File: src/rtl/disp_hex_mux.sv
// Four-digit time-multiplexed hex display scanner with tear-free frame shadowing
// and leading-zero blanking; outputs are decoded purely from registered state.
module disp_hex_mux #(
    parameter int unsigned REFRESH_DIV = 100000
) (
    input  logic        clk,
    input  logic        rst,
    input  logic        en,
    input  logic [15:0] hex_val,
    input  logic [3:0]  dp_in,
    input  logic        lz_en,
    output logic [3:0]  an,
    output logic [3:0]  hex,
    output logic        dp_n
);
    localparam int CW = $clog2(REFRESH_DIV);
    localparam logic [CW-1:0] CNT_MAX = CW'(REFRESH_DIV - 1);

    logic [CW-1:0] cnt_q, cnt_d;
    logic [1:0]    idx_q, idx_d;
    logic [15:0]   shadow_val_q, shadow_val_d;
    logic [3:0]    shadow_dp_q, shadow_dp_d;
    logic [3:0]    blank_q, blank_d;
    logic          en_q, en_d;

    logic          tick, wrap;
    logic [3:0]    nz;
    logic [3:0]    nib;
    logic          lit;

    // Per-digit "has content" flags from the incoming frame, used to build the blank mask.
    always_comb begin
        for (int k = 0; k < 4; k++) begin
            nz[k] = (|hex_val[4*k +: 4]) | dp_in[k];
        end
    end

    always_comb begin
        tick         = en && (cnt_q == CNT_MAX);
        wrap         = tick && (idx_q == 2'd3);
        cnt_d        = cnt_q;
        idx_d        = idx_q;
        shadow_val_d = shadow_val_q;
        shadow_dp_d  = shadow_dp_q;
        blank_d      = blank_q;
        en_d         = en;
        if (en) begin
            cnt_d = tick ? '0 : cnt_q + 1'b1;
            if (tick) idx_d = idx_q + 2'd1;
        end
        if (wrap) begin
            shadow_val_d = hex_val;
            shadow_dp_d  = dp_in;
            blank_d[3]   = lz_en && !nz[3];
            blank_d[2]   = lz_en && !nz[3] && !nz[2];
            blank_d[1]   = lz_en && !nz[3] && !nz[2] && !nz[1];
            blank_d[0]   = 1'b0;
        end
    end

    always_ff @(posedge clk) begin
        if (rst) begin
            cnt_q        <= '0;
            idx_q        <= 2'd0;
            shadow_val_q <= 16'h0000;
            shadow_dp_q  <= 4'b0000;
            blank_q      <= 4'b0000;
            en_q         <= 1'b0;
        end else begin
            cnt_q        <= cnt_d;
            idx_q        <= idx_d;
            shadow_val_q <= shadow_val_d;
            shadow_dp_q  <= shadow_dp_d;
            blank_q      <= blank_d;
            en_q         <= en_d;
        end
    end

    always_comb begin
        nib  = shadow_val_q[{idx_q, 2'b00} +: 4];
        lit  = en_q && !blank_q[idx_q];
        an   = lit ? ~(4'b0001 << idx_q) : 4'b1111;
        hex  = lit ? nib : 4'h0;
        dp_n = lit ? ~shadow_dp_q[idx_q] : 1'b1;
    end
endmodule

File: config.mk
export PLATFORM = asap7
export DESIGN_NAME = disp_hex_mux
export DESIGN_NICKNAME = d
export VERILOG_FILES = /design/src/rtl/disp_hex_mux.sv
export SDC_FILE = /design/constraint.sdc
export NUM_CORES = 1
export LEC_CHECK = 0
export BUFFER_PORTS_ARGS = -buffer_cell BUFx2_ASAP7_75t_R
export CAP_MARGIN = 10
export CORE_UTILIZATION = 40
export CORNER = BC
export CTS_CLUSTER_DIAMETER = 15
export DETAILED_ROUTE_END_ITERATION = 7
export GPL_TIMING_DRIVEN = 0
export SYNTH_ARGS = -nofsm -noshare
export SYNTH_HDL_FRONTEND = slang
export SYNTH_SLANG_ARGS = --single-unit
File: constraint.sdc
# times in ps, capacitances in fF
create_clock -name clk -period 560 [get_ports clk]
set_input_delay 56 -clock clk [delete_from_list [all_inputs] [get_ports clk]]
set_output_delay 56 -clock clk [all_outputs]
set_load 2 [all_outputs]
==> impl_results.md, run 1 <==
* Detail Placement HPWL at 446 µm
* CTS sink count at 43
* Crit path kind: register to output pin
* First-pass GRT wire length at 956 µm
* Mapped Nets at 267
* Worst EP required at 504 ps
* WP data arrival at 220 ps
* Final ANT Viol Nets at 0
* First-pass detailed-route iteration total at 6
* Layout cell share with drive strength beyond 1 at 42.2%
* Global Route Usage Sum at 6.17%
* Final Util at 47.6%
* FF-to-FF Start: cnt_q[3]
* Worst-Skew Late Latency at 40 ps
* Chip height at 10.8 µm
* Final hold violation count at 0
* Leakage at 23.9 nW
* CP Launch Type: register
* Max rail drop VDD at 1410 µV
* Clock-pin slew on the worst setup and hold paths at 29 ps
* Final min period at 276 ps
* CTS Root Cell: BUFx2
* Hold Crit Start: hex_val[3]
* PD cells at 5320 mW/mm²
* RSZ-0062 raised after global routing: false
* Die ar. at 118 µm²
* R2R Path End: shadow_val_q[9]
* #FFs+latches synth at 43
* Post-CTS setup buffers at 0
* Top Metal Used: M5
* IO Pins at 33
* Vias at 2226
* Final period utilization at 49.2%
* Max-cap violations at 0
* Synthesized area at 31.3 µm²
* Routed WL at 586 µm
* M4 Wirelength at 36 µm
* Maximum clock frequency at 3.63 GHz
* M3 WL at 259 µm
* CP max FO at 10
* CTS Hold Bufs at 0
* Htree depth at 2
* Total power at 193 µW
* Worst rel slew slack at 85.7%
* Endpoints failing setup at 0
* Chip width at 10.8 µm
* Yosys cell types at 22
* Placer Congestion at 0.534
* Max-slew violations at 0
* Post-cts gate resize count at 0
* Hold Path Sink: shadow_val_q[3]
* Syn Inst Count at 243
* Worst hold path depth at 2
* Clock Path Buffers at 2
* CTS tree: done
* DRC at 0
* Std cell rows at 32
* Most common cell after layout, fill and taps aside: BUFx2
* Synth-to-Final Area Change at 15.7%
* Nets at 306
* Skew final at 4.01 ps
* GRT Residual Overflow at 0
* DRT iter0 DRCs at 28
* Avg Cell Area, Syn at 0.129 µm²
* Vias in the first global route at 2086
* Inserted Clock Buffers at 5
* Setup TNS at 0 ps
* Port Buffers at 32
* Routed length per instance at 1.69 µm
* Seq/Total Area, Yosys at 40.1%
* Synth Warn # at 1
* M2 Wirelength at 267 µm
* Setup crit end kind: output pin
* Reg2reg setup slack at 339 ps
* Status: finished, final reports clean
* Core area at 76.0 µm²
* FILL cells at 404
* Commonest cells after routing, fill and taps aside: BUFx2, DFFHQNx1, NAND2x1, OA211x2, INVx1
* Initial Util at 41.1%
* Register-to-Register Path Depth at 7
* Least-Margin Pin Slew at 45.9 ps
* Worst hold-check path type: input port to register
* Post-DR vias/cell at 6.43
* N_diodes at 0
* Largest net degree at the start of global routing at 13
==> per-stage QoR <==
stage	worst slack, ps	area, µm²	std cells	hold WS (ps)
final	284	36.2	346	32.9
after global routing	275	36.2	346	31.1
after CTS	283	36.2	346	32.1
after detailed placement	331	35.5	339	46.0
after global placement	331	35.5	339	45.3
after floorplan	351	31.3	243	44.3
==> cells by family (layout without fill, tap and decap cells) <==
| family | count (synthesis) | in the layout | share of synthesized area [%] |
|---|---|---|---|
| buffers and inverters | 43 | 82 | 8.35 |
| XOR/XNOR | 10 | 10 | 5.13 |
| AND/OR/NAND/NOR | 103 | 103 | 30.4 |
| flip-flops | 43 | 43 | 40.1 |
| AO/OA/AOI/OAI | 44 | 44 | 16.0 |
==> cell type report <==
type | instances | area [µm²] | area share, %
well taps | 64 | 1.87 | 5.16
multi-input cells | 157 | 16.1 | 44.5
inverters | 29 | 1.27 | 3.51
flip-flops and latches | 43 | 12.5 | 34.7
clock buffers | 7 | 0.714 | 1.98
repair buffers | 32 | 2.33 | 6.45
plain buffers | 14 | 1.34 | 3.71
==> worst max-delay path, stage by stage (launching register included) <==
cell and delay, ps:
DFFHQNx1 42, BUFx2 24, INVx1 24, OR3x1 25, OA211x2 32, OA21x2 17, BUFx2 15
==> routing by layer <==
layer / vias up / track usage, %
M1: 907 / -
M2: 1196 / 14.8
M3: 98 / 11.3
M4: 25 / 1.97
M5: 0 / 2.08
M6: 0 / 0
M7: - / 0
==> worst max-delay path by stage <==
stage                   from          endpoint  slack, ps  depth (start not counted)
floorplan           cnt_q[3]  shadow_val_q[10]        351                          7
global placement    idx_q[0]            hex[2]        331                          6
finish              idx_q[0]            hex[2]        284                          6
global route        idx_q[0]            hex[2]        275                          6
detailed placement  idx_q[0]            hex[2]        331                          6
CTS                 idx_q[0]            hex[2]        283                          6
==> cells in the mapped netlist, drive strengths merged <==
cell | count | area [µm²]
OAI21 | 6 | 0.700
OA211 | 31 | 3.62
OR4 | 12 | 1.22
OR2 | 7 | 0.612
AND4 | 4 | 0.408
DFFHQN | 43 | 12.5
OR5 | 4 | 0.467
AND3 | 12 | 1.05
BUF | 14 | 1.34
NAND2 | 34 | 2.97
INV | 29 | 1.27
AND2 | 13 | 1.14
NOR2 | 3 | 0.262
NOR3 | 2 | 0.321
OR3 | 12 | 1.05
XOR2 | 2 | 0.321
XNOR2 | 8 | 1.28
AO21 | 2 | 0.175
OA21 | 5 | 0.510
==> flip-flops by register name, summed over array words and instances, names as in the netlist <==
signal        count
en_q              1
shadow_dp_q       4
shadow_val_q     16
blank_q           3
idx_q             2
cnt_q            17
==> power by group <==
part           switching (mW)  total (mW)  internal [mW]
clock network          0.0368      0.0653         0.0285
registers            0.000601       0.116          0.116
logic                 0.00554      0.0109        0.00538
total                  0.0430       0.193          0.150
(Power assumes the default switching activity.)
==> inputs of run 2 (changes only) <==
==> constraint.sdc (replaced) <==
# times in ps, capacitances in fF
create_clock -name clk -period 239 [get_ports clk]
set_input_delay 23.9 -clock clk [delete_from_list [all_inputs] [get_ports clk]]
set_output_delay 23.9 -clock clk [all_outputs]
set_load 2 [all_outputs]
==> run 2 against run 1 <==
  * Design area increased by 1.1%
  * Die area unchanged
  * Power increased by 140%
  * Via count unchanged
  * Hold slack got worse by 31 ps
  * Wire length increased by 0.34%
  * Worst setup slack got worse by 270 ps
  * Non-clock buffer count increased by 5
  * Sequential power increased by 140%
  * Final cell count increased by 1.4%
  * Largest cell class unchanged
  * Largest power group unchanged
==> impl_results.md, run 2 (synthesis gave the netlist of run 1 again) <==
* Total power at 454 µW
* R2R Path End: shadow_val_q[9]
* Leakage at 24.2 nW
* Slowest stage delay, CP at 42 ps
* Non-filler cells, final at 351
* Global Route Usage Sum at 6.17%
* WP data arrival at 205 ps
* Nets at 311
* Most common cell after layout, fill and taps aside: BUFx2
* Slowest CP cell: DFFHQNx1
* FF-to-FF Start: cnt_q[3]
* Placed Cells at 339
* Final non-filler cell area at 36.6 µm²
* Post-CTS setup buffers at 0
* Max-slew violations at 0
* N_diodes at 0
* Clock Path Buffers at 2
* Crit path launch: idx_q[0]
* Most flop-heavy register: cnt_q
* Chip height at 10.8 µm
* M2 Wirelength at 269 µm
* Crit path buffers/inverters at 3
* DRC at 0
* Endpoints failing setup at 0
* Std cell rows at 32
* Least-Margin Pin Slew at 44.7 ps
* Largest registers: cnt_q (17), shadow_val_q (16), shadow_dp_q (4)
* Skew final at 4.31 ps
* Post-DR vias/cell at 6.34
* Final period utilization at 95.6%
* Final Worst Setup Slack at 10.5 ps
* Chip width at 10.8 µm
* Core area at 76.0 µm²
* Htree depth at 2
* Clock-pin slew on the worst setup and hold paths at 28 ps
* Setup TNS at 0 ps
* CP Launch Type: register
* Worst-Skew Late Latency at 40 ps
* CTS Root Cell: BUFx2
* Layout cell share with drive strength beyond 1 at 43.6%
* WHS at 2.34 ps
* Pre-CTS setup slack at 19.7 ps
* Maximum clock frequency at 4.38 GHz
* RSZ-0062 raised after global routing: false
* Setup crit end kind: output pin
* Worst hold path depth at 2
* CTS tree: done
* Final hold violation count at 0
* Largest register FFs at 17
* Commonest cells after routing, fill and taps aside: BUFx2, DFFHQNx1, NAND2x1, OA211x2, INVx1
* First-pass GRT wire length at 957 µm
* Routed WL at 588 µm
* Worst hold-check path type: input port to register
* Max rail drop VDD at 3320 µV
* Status: finished, final reports clean
* Placed cell areas at 35.5 µm²
* Inserted Clock Buffers at 5
* Initial Util at 41.1%
* IO Pins at 33
* CP max FO at 10
* CTS sink count at 43
* Final min period at 229 ps
* Placer Congestion at 0.534
* Stages on the worst setup path at 6
* Reg2reg setup slack at 18 ps
* Final Util at 48.1%
* Vias in the first global route at 2085
* M3 WL at 259 µm
* Worst EP required at 215 ps
* Register-to-Register Path Depth at 7
* Synth-to-Final Area Change at 17.0%
* Vias at 2226
* First-pass detailed-route iteration total at 4
* Detail Placement HPWL at 446 µm
* M4 Wirelength at 38 µm
* Largest net degree at the start of global routing at 13
* Worst rel slew slack at 86.0%
* Routed length per instance at 1.68 µm
* Crit path to: hex[2]
* GRT Residual Overflow at 0
* Worst-path cell chain: BUFx3 > INVx2 > OR3x1 > OA211x2 > OA21x2 > BUFx2
* Final ANT Viol Nets at 0
* Critical path's top delay family: buffers and inverters
* Max-cap violations at 0
* PD cells at 12400 mW/mm²
* DRT iter0 DRCs at 29
* Die ar. at 118 µm²
* Port Buffers at 32
* Crit path kind: register to output pin
run 2: cell count changes in the layout (fill, tap and decap cells not counted), sizes merged:
cell  before  now
BUF       53   58
run 2: final cells by class:
type	instances	area, µm²
Fill cell	402	39.5
Multi-Input combinational cell	157	16.1
Sequential cell	43	12.5
Timing Repair Buffer	37	2.70
Tap cell	64	1.87
Buffer	14	1.36
Inverter	29	1.28
Clock buffer	7	0.714
run 2: worst min-delay path by stage:
stage                                  to  slack, ps        from
final                      shadow_dp_q[0]          2    dp_in[0]
after global routing      shadow_val_q[5]          1  hex_val[5]
after CTS                            en_q       0.05          en
after detailed placement             en_q         46          en
after global placement           cnt_q[4]         45    cnt_q[4]
after floorplan                      en_q         27          en
run 2: per-layer routing:
layer  vias to the layer above  track usage, %  share of wire (%)
M7                           -               0                  0
M6                           0               0                  0
M5                           0            2.08                3.6
M4                          23            1.97                6.5
M3                          91            11.3                 44
M2                        1195            14.9                 46
M1                         917               -                  -
run 2: what timing repair did:
action,in CTS,in global routing
resized for setup,1,1
setup endpoints to repair,4,4
endpoints found under the hold margin,0,5
hold buffers,0,5
run 2: power breakdown:
| part | internal (mW) | total [mW] | switching, mW |
|---|---|---|---|
| Clock | 0.0668 | 0.154 | 0.0870 |
| Combinational | 0.0140 | 0.0273 | 0.0133 |
| Sequential | 0.271 | 0.273 | 0.00139 |
run 2: worst reg2reg max path, stage delays in order, from the launching register on:
cell,delay (ps)
DFFHQNx1,48
OR3x1,34
OR3x1,24
OR5x1,39
BUFx6f,21
BUFx12f,18
NAND2x1,8
OA211x2,20
==> inputs of run 3 (changes only) <==
--- a/config.mk
+++ b/config.mk
@@ -12,6 +12,7 @@
 export CTS_CLUSTER_DIAMETER = 15
 export DETAILED_ROUTE_END_ITERATION = 7
 export GPL_TIMING_DRIVEN = 0
+export RECOVER_POWER = 50
 export SYNTH_ARGS = -nofsm -noshare
 export SYNTH_HDL_FRONTEND = slang
 export SYNTH_SLANG_ARGS = --single-unit
==> run 3 against run 2 <==
  * Final cell count stayed put
  * Sequential power hardly changed
  * Clock power hardly changed
  * Global-route usage stayed put
  * Non-clock buffer count stayed put
  * Critical path depth stayed put
  * Utilization hardly changed
  * Clock skew hardly changed
  * Sequential share of layout area hardly changed
  * Worst setup slack hardly changed
  * Register-to-register slack hardly changed
  * Critical path type unchanged
==> impl_results.md, run 3 (synthesis gave the netlist of run 1 again) <==
* Crit path kind: register to output pin
* Detail Placement HPWL at 446 µm
* Max-slew violations at 0
* WP data arrival at 205 ps
* CTS Root Cell: BUFx2
* Placer Congestion at 0.534
* Largest net degree at the start of global routing at 13
* Nets at 311
* Largest registers: cnt_q (17), shadow_val_q (16), shadow_dp_q (4)
* Port Buffers at 32
* P_sw at 102 µW
* Core area at 76.0 µm²
* CTS tree: done
* Setup TNS at 0 ps
* Inserted Clock Buffers at 5
* Endpoints failing setup at 0
* Leakage at 24.1 nW
* Setup crit end kind: output pin
* Clock-pin slew on the worst setup and hold paths at 28 ps
* RSZ-0062 raised after global routing: false
* Switching part of the total at 22.4%
* Clock Path Buffers at 2
* Skew final at 4.31 ps
* CP Launch Type: register
* Register-to-Register Path Depth at 6
* Final hold violation count at 0
* Htree depth at 2
* M4 Wirelength at 38 µm
* IO Pins at 33
* M3 WL at 259 µm
* Max-cap violations at 0
* Final min period at 229 ps
* WHS at 2.35 ps
* GRT Residual Overflow at 0
* Chip width at 10.8 µm
* CP max FO at 10
* First-pass detailed-route iteration total at 4
* PD cells at 12400 mW/mm²
* Worst EP required at 215 ps
* Multi-input logic area at 16.1 µm²
* Maximum clock frequency at 4.38 GHz
* Worst rel slew slack at 86.1%
* Worst hold-check path type: input port to register
* Max rail drop VDD at 3320 µV
* CTS sink count at 43
* Die ar. at 118 µm²
* Routed length per instance at 1.68 µm
* Placed cell areas at 35.5 µm²
* Vias at 2226
* Int Pwr at 352 µW
* DRC at 0
* Global Route Usage Sum at 6.17%
* Worst-Skew Late Latency at 40 ps
* M2 Wirelength at 269 µm
* Clk pwr share at 33.9%
* Most common cell after layout, fill and taps aside: BUFx2
* Final non-filler cell area at 36.5 µm²
* Final ANT Viol Nets at 0
* Largest register FFs at 17
* Std cell rows at 32
* Initial Util at 41.1%
* Routed WL at 589 µm
* Post-DR vias/cell at 6.34
* FILL cells at 402
* Gate power share at 6.0%
* Placed Cells at 339
* First-pass GRT wire length at 957 µm
* Synth-to-Final Area Change at 16.9%
* Most flop-heavy register: cnt_q
* Sequential power share at 60.1%
* Commonest cells after routing, fill and taps aside: BUFx2, DFFHQNx1, NAND2x1, OA211x2, INVx1
* Final period utilization at 95.6%
* Layout cell share with drive strength beyond 1 at 43.6%
* Least-Margin Pin Slew at 44.6 ps
* Chip height at 10.8 µm
* Worst hold path depth at 2
* Status: finished, final reports clean
* DRT iter0 DRCs at 29
* Non-filler cells, final at 351
* Vias in the first global route at 2085
* N_diodes at 0
* FF/Latch Area at 12.5 µm²
==> run 3: what timing repair did <==
item | 4_1_cts | 5_1_grt
resized for setup | 1 | 1
hold buffers | 0 | 5
endpoints found under the hold margin | 0 | 5
pin swaps | 0 | 0
endpoints found under the setup margin | 4 | 4
setup buffers | 0 | 0
==> run 3: layout make-up <==
class | instances | share of cell area (%)
multi-input combinational | 157 | 44.1
sequential | 43 | 34.3
timing repair buffer | 37 | 7.38
tap | 64 | 5.11
buffer | 14 | 3.63
inverter | 29 | 3.51
clock buffer | 7 | 1.96
==> run 3: worst paths after layout <==
kind	from	endpoint	slack, ps
min reg2reg	cnt_q[4]	cnt_q[4]	47
max	idx_q[0]	hex[2]	10
min	dp_in[0]	shadow_dp_q[0]	2
max reg2reg	cnt_q[3]	cnt_q[16]	18
==> run 3: critical path, cell delays in order, from the launching register on <==
cell and delay, ps:
DFFHQNx1 42, BUFx3 21, INVx2 15, OR3x1 21, OA211x2 32, OA21x2 17
BUFx2 15
==> run 3: layer usage <==
layer  up-vias  GRT usage (%)  part of all wire (%)
M7           -              0                     0
M6           0              0                     0
M5           0           2.08                   3.6
M4          23           1.97                   6.5
M3          91           11.3                    44
M2        1195           14.9                    46
M1         917              -                     -
==> run 3: power groups by stage <==
stage,Combinational (mW),Sequential (mW),Clock [mW]
floorplan,0.0128,0.283,0
global placement,0.0257,0.284,0
detailed placement,0.0258,0.284,0
CTS,0.0259,0.273,0.157
global route,0.0289,0.273,0.162
finish,0.0273,0.273,0.154
==> run 3: metrics by stage <==
step,power (mW),worst slack [ps],utilization [%]
final,0.454,10.5,48.0
after global routing,0.464,3.45,48.0
after CTS,0.455,4.30,47.6
after detailed placement,0.309,19.7,46.6
after global placement,0.309,20.0,46.6
after floorplan,0.296,30.2,-
